`src/rtl/can_rx_bit_ctrl_if.sv`:
```
// rtl/can_rx_bit_ctrl_if.sv - bus line and parser handshake between the CAN RX bit controller and the frame parser
interface can_rx_bit_ctrl_if;
    logic       can_rx;
    logic       stuff_en;
    logic       frame_done;
    logic       sample_valid;
    logic       sample_bit;
    logic       stuff_drop;
    logic       stuff_err;
    logic       bus_idle;
    logic       frame_active;
    logic [7:0] bit_cnt;

    // Parser / line side: drives the raw bus and parser feedback, consumes destuffed bits
    modport master (
        output can_rx,
        output stuff_en,
        output frame_done,
        input  sample_valid,
        input  sample_bit,
        input  stuff_drop,
        input  stuff_err,
        input  bus_idle,
        input  frame_active,
        input  bit_cnt
    );

    // Bit controller side
    modport slave (
        input  can_rx,
        input  stuff_en,
        input  frame_done,
        output sample_valid,
        output sample_bit,
        output stuff_drop,
        output stuff_err,
        output bus_idle,
        output frame_active,
        output bit_cnt
    );
endinterface

```
`src/rtl/can_rx_bit_ctrl.sv`:
```
// rtl/can_rx_bit_ctrl.sv - CAN RX bit timing, bus integration, resync and destuffing controller
module can_rx_bit_ctrl #(
    parameter int CLK_FREQ_MHZ   = 100,
    parameter int BIT_RATE_KBITS = 1000,
    parameter int SAMPLE_PCT     = 75,
    parameter int SJW            = 20
) (
    input  logic             clk,
    input  logic             rst_n,
    can_rx_bit_ctrl_if.slave bus
);
    localparam int PERIOD = CLK_FREQ_MHZ * 1000 / BIT_RATE_KBITS;
    localparam int SP     = PERIOD * SAMPLE_PCT / 100;
    localparam int CW     = $clog2(PERIOD);

    typedef logic [CW-1:0] cnt_t;

    localparam cnt_t SP_C      = cnt_t'(SP);
    localparam cnt_t PERIOD_M1 = cnt_t'(PERIOD - 1);
    localparam cnt_t SJW_C     = cnt_t'(SJW);
    localparam cnt_t LATE_LIM  = cnt_t'(PERIOD - SJW);
    localparam cnt_t ONE_C     = cnt_t'(1);
    localparam logic [3:0] REC_LAST = 4'd10;

    typedef enum logic [1:0] {
        S_INTEG  = 2'd0,
        S_IDLE   = 2'd1,
        S_ACTIVE = 2'd2
    } state_t;

    state_t     state, state_n;
    logic       ff1, ff2, ff3;
    cnt_t       cnt, cnt_n;
    logic       resynced;
    logic       resync;
    logic [3:0] rec_cnt, rec_n;
    logic [2:0] same_cnt, same_n;
    logic       last_bit, last_n;
    logic       sof_pend, sof_n;
    logic [7:0] bit_cnt_q, bcnt_n;
    logic [7:0] bcnt_inc;
    logic       valid_q, valid_n;
    logic       sbit_q, sbit_n;
    logic       drop_q, drop_n;
    logic       err_q, err_n;

    logic fall;
    logic rx_s;
    logic sample_evt;

    assign fall       = ff3 & ~ff2;
    assign rx_s       = ff2;
    assign sample_evt = (cnt == SP_C);
    assign bcnt_inc   = (bit_cnt_q == 8'hFF) ? bit_cnt_q : bit_cnt_q + 8'd1;

    assign bus.sample_valid = valid_q;
    assign bus.sample_bit   = sbit_q;
    assign bus.stuff_drop   = drop_q;
    assign bus.stuff_err    = err_q;
    assign bus.bit_cnt      = bit_cnt_q;
    assign bus.bus_idle     = (state == S_IDLE);
    assign bus.frame_active = (state == S_ACTIVE);

    // Two-stage synchronizer plus history flop for falling-edge detection; idles recessive
    always_ff @(posedge clk or negedge rst_n) begin
        if (!rst_n) begin
            ff1 <= 1'b1;
            ff2 <= 1'b1;
            ff3 <= 1'b1;
        end else begin
            ff1 <= bus.can_rx;
            ff2 <= ff1;
            ff3 <= ff2;
        end
    end

    // Bit-phase counter: free-running, hard sync from IDLE, one bounded phase correction per bit
    always_comb begin
        cnt_n  = (cnt == PERIOD_M1) ? '0 : cnt + ONE_C;
        resync = 1'b0;
        if (state == S_IDLE && fall) begin
            cnt_n = '0;
        end else if (state == S_ACTIVE && fall && cnt != '0 && !resynced) begin
            resync = 1'b1;
            if (cnt <= SP_C) begin
                // Edge arrived late: stretch this bit by up to SJW clocks
                if (cnt <= SJW_C) begin
                    cnt_n = '0;
                end else begin
                    cnt_n = cnt + ONE_C - SJW_C;
                end
            end else begin
                // Edge arrived early for the next bit: shorten by up to SJW clocks
                if (cnt >= LATE_LIM) begin
                    cnt_n = '0;
                end else begin
                    cnt_n = cnt + SJW_C;
                end
            end
        end
    end

    // Phase counter and the once-per-bit resync lockout, rearmed at each sample point
    always_ff @(posedge clk or negedge rst_n) begin
        if (!rst_n) begin
            cnt      <= '0;
            resynced <= 1'b0;
        end else begin
            cnt <= cnt_n;
            if (resync) begin
                resynced <= 1'b1;
            end else if (sample_evt || state != S_ACTIVE) begin
                resynced <= 1'b0;
            end
        end
    end

    // Sequencing: integration, idle wait, and per-sample emit/destuff decisions
    always_comb begin
        state_n = state;
        rec_n   = rec_cnt;
        same_n  = same_cnt;
        last_n  = last_bit;
        sof_n   = sof_pend;
        bcnt_n  = bit_cnt_q;
        valid_n = 1'b0;
        sbit_n  = sbit_q;
        drop_n  = 1'b0;
        err_n   = 1'b0;
        case (state)
            S_INTEG: begin
                if (sample_evt) begin
                    if (rx_s) begin
                        if (rec_cnt == REC_LAST) begin
                            state_n = S_IDLE;
                            rec_n   = '0;
                        end else begin
                            rec_n = rec_cnt + 4'd1;
                        end
                    end else begin
                        rec_n = '0;
                    end
                end
            end
            S_IDLE: begin
                if (fall) begin
                    state_n = S_ACTIVE;
                    sof_n   = 1'b1;
                end
            end
            S_ACTIVE: begin
                if (sample_evt) begin
                    if (sof_pend) begin
                        sof_n = 1'b0;
                        if (rx_s) begin
                            // Recessive at the SOF sample point: the edge was a glitch
                            state_n = S_IDLE;
                        end else begin
                            valid_n = 1'b1;
                            sbit_n  = 1'b0;
                            bcnt_n  = bcnt_inc;
                            same_n  = 3'd1;
                            last_n  = 1'b0;
                        end
                    end else if (bus.stuff_en && same_cnt == 3'd5) begin
                        if (rx_s != last_bit) begin
                            drop_n = 1'b1;
                            same_n = 3'd1;
                            last_n = rx_s;
                        end else begin
                            err_n   = 1'b1;
                            state_n = S_INTEG;
                        end
                    end else begin
                        valid_n = 1'b1;
                        sbit_n  = rx_s;
                        bcnt_n  = bcnt_inc;
                        last_n  = rx_s;
                        if (rx_s != last_bit) begin
                            same_n = 3'd1;
                        end else if (same_cnt != 3'd7) begin
                            same_n = same_cnt + 3'd1;
                        end
                    end
                end
                if (bus.frame_done) begin
                    state_n = S_INTEG;
                end
            end
            default: state_n = S_INTEG;
        endcase
        if (state_n == S_INTEG && state != S_INTEG) begin
            rec_n = '0;
        end
        if (state_n == S_IDLE) begin
            bcnt_n = '0;
            same_n = '0;
            sof_n  = 1'b0;
        end
    end

    // State register plus registered outputs and per-frame bookkeeping
    always_ff @(posedge clk or negedge rst_n) begin
        if (!rst_n) begin
            state     <= S_INTEG;
            rec_cnt   <= '0;
            same_cnt  <= '0;
            last_bit  <= 1'b1;
            sof_pend  <= 1'b0;
            bit_cnt_q <= '0;
            valid_q   <= 1'b0;
            sbit_q    <= 1'b1;
            drop_q    <= 1'b0;
            err_q     <= 1'b0;
        end else begin
            state     <= state_n;
            rec_cnt   <= rec_n;
            same_cnt  <= same_n;
            last_bit  <= last_n;
            sof_pend  <= sof_n;
            bit_cnt_q <= bcnt_n;
            valid_q   <= valid_n;
            sbit_q    <= sbit_n;
            drop_q    <= drop_n;
            err_q     <= err_n;
        end
    end
endmodule
```
`src/flat_wrapper.sv`:
```
// flat-port wrapper written by rule: the top's interface ports become plain ports
module can_rx_bit_ctrl_flat 
#(
    parameter int CLK_FREQ_MHZ   = 100,
    parameter int BIT_RATE_KBITS = 1000,
    parameter int SAMPLE_PCT     = 75,
    parameter int SJW            = 20
)
  (clk, rst_n, bus_can_rx, bus_stuff_en, bus_frame_done, bus_sample_valid, bus_sample_bit, bus_stuff_drop, bus_stuff_err, bus_bus_idle, bus_frame_active, bus_bit_cnt);
  can_rx_bit_ctrl_if bus_i ();
  input  logic clk;
  input  logic rst_n;
  input wire logic [$bits(bus_i.can_rx)-1:0] bus_can_rx;
  input wire logic [$bits(bus_i.stuff_en)-1:0] bus_stuff_en;
  input wire logic [$bits(bus_i.frame_done)-1:0] bus_frame_done;
  output wire logic [$bits(bus_i.sample_valid)-1:0] bus_sample_valid;
  output wire logic [$bits(bus_i.sample_bit)-1:0] bus_sample_bit;
  output wire logic [$bits(bus_i.stuff_drop)-1:0] bus_stuff_drop;
  output wire logic [$bits(bus_i.stuff_err)-1:0] bus_stuff_err;
  output wire logic [$bits(bus_i.bus_idle)-1:0] bus_bus_idle;
  output wire logic [$bits(bus_i.frame_active)-1:0] bus_frame_active;
  output wire logic [$bits(bus_i.bit_cnt)-1:0] bus_bit_cnt;
  assign bus_i.can_rx = bus_can_rx;
  assign bus_i.stuff_en = bus_stuff_en;
  assign bus_i.frame_done = bus_frame_done;
  assign bus_sample_valid = bus_i.sample_valid;
  assign bus_sample_bit = bus_i.sample_bit;
  assign bus_stuff_drop = bus_i.stuff_drop;
  assign bus_stuff_err = bus_i.stuff_err;
  assign bus_bus_idle = bus_i.bus_idle;
  assign bus_frame_active = bus_i.frame_active;
  assign bus_bit_cnt = bus_i.bit_cnt;
  can_rx_bit_ctrl #(.CLK_FREQ_MHZ(CLK_FREQ_MHZ), .BIT_RATE_KBITS(BIT_RATE_KBITS), .SAMPLE_PCT(SAMPLE_PCT), .SJW(SJW)) u_core (.clk(clk), .rst_n(rst_n), .bus(bus_i));
endmodule
```
`config.mk`:
```
export PLATFORM = asap7
export DESIGN_NAME = can_rx_bit_ctrl_flat
export DESIGN_NICKNAME = d
export VERILOG_FILES = /design/src/rtl/can_rx_bit_ctrl_if.sv /design/src/rtl/can_rx_bit_ctrl.sv /design/src/flat_wrapper.sv
export SDC_FILE = /design/constraint.sdc
export NUM_CORES = 1
export LEC_CHECK = 0
export ABC_AREA = 1
export BUFFER_PORTS_ARGS = -buffer_cell BUFx4_ASAP7_75t_R
export CORE_AREA = 1 1 9.3 9.5
export CORNER = TC
export DETAILED_ROUTE_END_ITERATION = 10
export DIE_AREA = 0 0 10.3 10.5
export GPL_TIMING_DRIVEN = 0
export PLACE_DENSITY = 0.77
export SETUP_SLACK_MARGIN = 40.0
export SYNTH_ARGS = -nofsm -noshare
export SYNTH_HDL_FRONTEND = slang
export SYNTH_SLANG_ARGS = --single-unit
```
`constraint.sdc`:
```
# times in ps, capacitances in fF
create_clock -name clk -period 293 [get_ports clk]
set_input_delay 87.9 -clock clk [delete_from_list [all_inputs] [get_ports clk]]
set_output_delay 87.9 -clock clk [all_outputs]
set_load 5 [all_outputs]
```
==> out/results.ini <==
[sta]
rsz0062_at_grt=yes
setup_tns_ps=-0.244
fin_crit_sh_pct=100
hold_viol=0
timing_worst_slew_pin_value_ps=105
worst_slack_ps=-0.244
setup-violations-final=1
min_period_ps=293
final-max-slew-violation-count=0
max_freq_ghz=3.41
skew_ps=4.54
slew_headroom_pct=67.1

[floorplanning]
core.rowCount=31
die_w_um=10.3
coreArea_um2=69.2
die_h_um=10.5
die_area_um2=108
initial_core_util_pct=52.9
pin_count=19

[setup_path]
worstPathCellList=NAND2x2, NOR2x2, NAND2x2, INVx5, NAND3x2, NOR2x2, NAND2x1, NAND2x2, NOR2x2
cp-end-kind=flop
path_delay_family=simple AND/OR/NAND/NOR gates
critPathBufInv=1
critPathSlowestCell=DFFASRHQNx1
worst_ep_required_time_ps=329
cp.arrival_ps=329
cp_max_fo=7
critPathLaunchType=flop
max_stage_delay_ps=78
path_class=flop to flop

[detailed_routing]
drt_wl_total_um=719
viasPerCell=6.00
drc=0
antenna_left=0
first_iter_violations=20
dr.pass1.iters=3
wl_per_cell_um=1.60
via_count=2687

[global_routing]
grt_first_pass_wirelength_um=1110
grt_usage_pct=7.86
overflow=0
use_m3_pct=17.7
grt_pass1_vias=2450
grt-busiest-layer=M3
use_m2_pct=16.5
grt_max_degree=35
m4_usage_pct=1.58

[hold_path]
hp-class=primary input to flop

[place]
portBuffers=18
place_congestion=0.538
place_area_um2=42.6
hpwl_um=431

[clocking]
clk_pin_slew_ps=32
htreeDepth=2
cts_inserted_buffers=5
tritoncts=done
cts_hold_buf=0
clk_latency_ps=52
cts_num_sinks=34
root_buffer=BUFx2
clockBufferDepth=2

[logic_synthesis]
synth_area_um2=36.6
yosysUniqueCellTypes=32
synth_seq_area_share_pct=35.2
syn_avg_cell_area_um2=0.137
yosys_register_bits=34
ys_warn_count=1
syn_inst=267

[status]
status=finished, violations left
violations=setup timing

[pwr]
power_frac_clock_pct=41.3
seq_power_share_pct=51.4
switching_share_pct=33.5
p_sw_mw=0.0554
combPwrFrac_pct=7.3
peakVddDrop_v=0.00186
power_density_mw_per_mm2=3250
power.leakage_nw=55.4
power.internal_mw=0.110

[finish]
num_antenna_cells=0
area_delta_synth_final_pct=39.5
drive_gt1_share_pct=47.9
finalNetCount=391
num-fill-cells=327
final_area_um2=51.0

[run]
max_cap_violations=0

power by group through the flow:
| stage | Clock, mW | Sequential, mW | Combinational (mW) |
|---|---|---|---|
| final | 0.0685 | 0.0851 | 0.0121 |
| after global routing | 0.0739 | 0.0850 | 0.0130 |
| after CTS | 0.0702 | 0.0850 | 0.0118 |
| after detailed placement | 0 | 0.0884 | 0.0105 |
| after global placement | 0 | 0.0884 | 0.0105 |
| after floorplan | 0 | 0.0883 | 0.00581 |
worst paths after layout:
path	from	endpoint	slack, ps	depth (start not counted)
min in group asynchronous	rst_n	u_core.cnt[3]	40	1
max reg2reg	u_core.cnt[4]	u_core.bus.bit_cnt[1]	-0.2	9
max	u_core.cnt[4]	u_core.bus.bit_cnt[1]	-0.2	9
min	bus_can_rx	u_core.ff1	39	1
max in group asynchronous	rst_n	u_core.bus.sample_bit	189	1
min reg2reg	u_core.ff1	u_core.ff2	46	1
what timing repair did:
item,in CTS,in global routing
endpoints found under the setup margin,34,33
gates cloned,2,0
resized for setup,30,31
pin swaps,16,18
setup buffers,38,21
worst reg2reg max path: cells and delay by family, from the launching register on:
kind / cells / stage delay, ps
flip-flops: 1 / 78
AND/OR/NAND/NOR: 8 / 185
buffers and inverters: 1 / 15
area by class of cell:
cell class                 count  area, µm²  share of cell area [%]
multi-input combinational    184       23.2                    45.4
sequential                    34       12.9                    25.3
timing repair buffer          79       8.02                    15.7
inverter                      41       2.27                    4.46
tap                           62       1.81                    3.54
tie                           34       1.49                    2.92
buffer                         7      0.860                    1.69
clock buffer                   6      0.437                   0.857
clock inverter                 1     0.0875                   0.171
layout by cell type, fill, tap and decap left out, drive strengths merged, types with 6 or more instances in the layout:
cell       netlist  final
OR3              8      8
NAND3           20     20
AND3             6      6
AO21            10     10
AND2            11     11
NOR2            39     39
XOR2            10     10
INV             41     42
NAND2           35     35
DFFASRHQN       34     34
BUF              7     92
OAI21           11     11
AOI21           15     15
TIEHI            1     34
flip-flops by register name, summed over array words and instances, names as in the netlist, 2 cells and up:
register and count:
u_core.bus.bit_cnt 8, u_core.cnt 7, u_core.rec_cnt 4, u_core.same_cnt 3
u_core.state 2
through the flow:
step	setup WS (ps)	instances	hold WS, ps	power, mW	utilization (%)
4_1_cts	2.25	427	37.1	0.167	69.2
3_5_place_dp	-23.8	380	47.9	0.0988	61.6
2_1_floorplan	9.32	300	46.6	0.0941	-
5_1_grt	-10.2	448	35.1	0.172	73.8
3_3_place_gp	-23.0	380	47.0	0.0988	61.6
6_report	-0.244	448	38.9	0.166	73.8
routing by layer:
metal / up-vias / routed length [µm]
M4: 15 / 42
M2: 1528 / 256
M7: - / 0
M1: 1029 / -
M6: 0 / 0
M5: 0 / 15
M3: 115 / 406
cell usage after synthesis, drive strengths merged:
library cell | instances | area [µm²]
AOI211 | 1 | 0.175
OAI21 | 11 | 1.28
TIEHI | 1 | 0.0437
AOI21 | 15 | 1.75
OAI22 | 1 | 0.146
NOR2 | 39 | 3.82
INV | 41 | 2.08
AND3 | 6 | 0.525
NOR3 | 4 | 0.773
OR3 | 8 | 0.700
AND2 | 11 | 1.02
AO21 | 10 | 0.889
OR2 | 3 | 0.262
DFFASRHQN | 34 | 12.9
BUF | 7 | 0.802
XNOR2 | 4 | 0.642
NAND2 | 35 | 3.35
NAND3 | 20 | 3.21
XOR2 | 10 | 1.60
OA21 | 4 | 0.408
AND4 | 2 | 0.204
cells by family after synthesis:
kind of cell	count (synthesis)	synth area share, %
other	1	0.120
XOR/XNOR	14	6.14
AND/OR/NAND/NOR	128	37.9
AO/OA/AOI/OAI	42	12.7
flip-flops	34	35.2
buffers and inverters	48	7.89
Power figures use the tool's default switching activity.
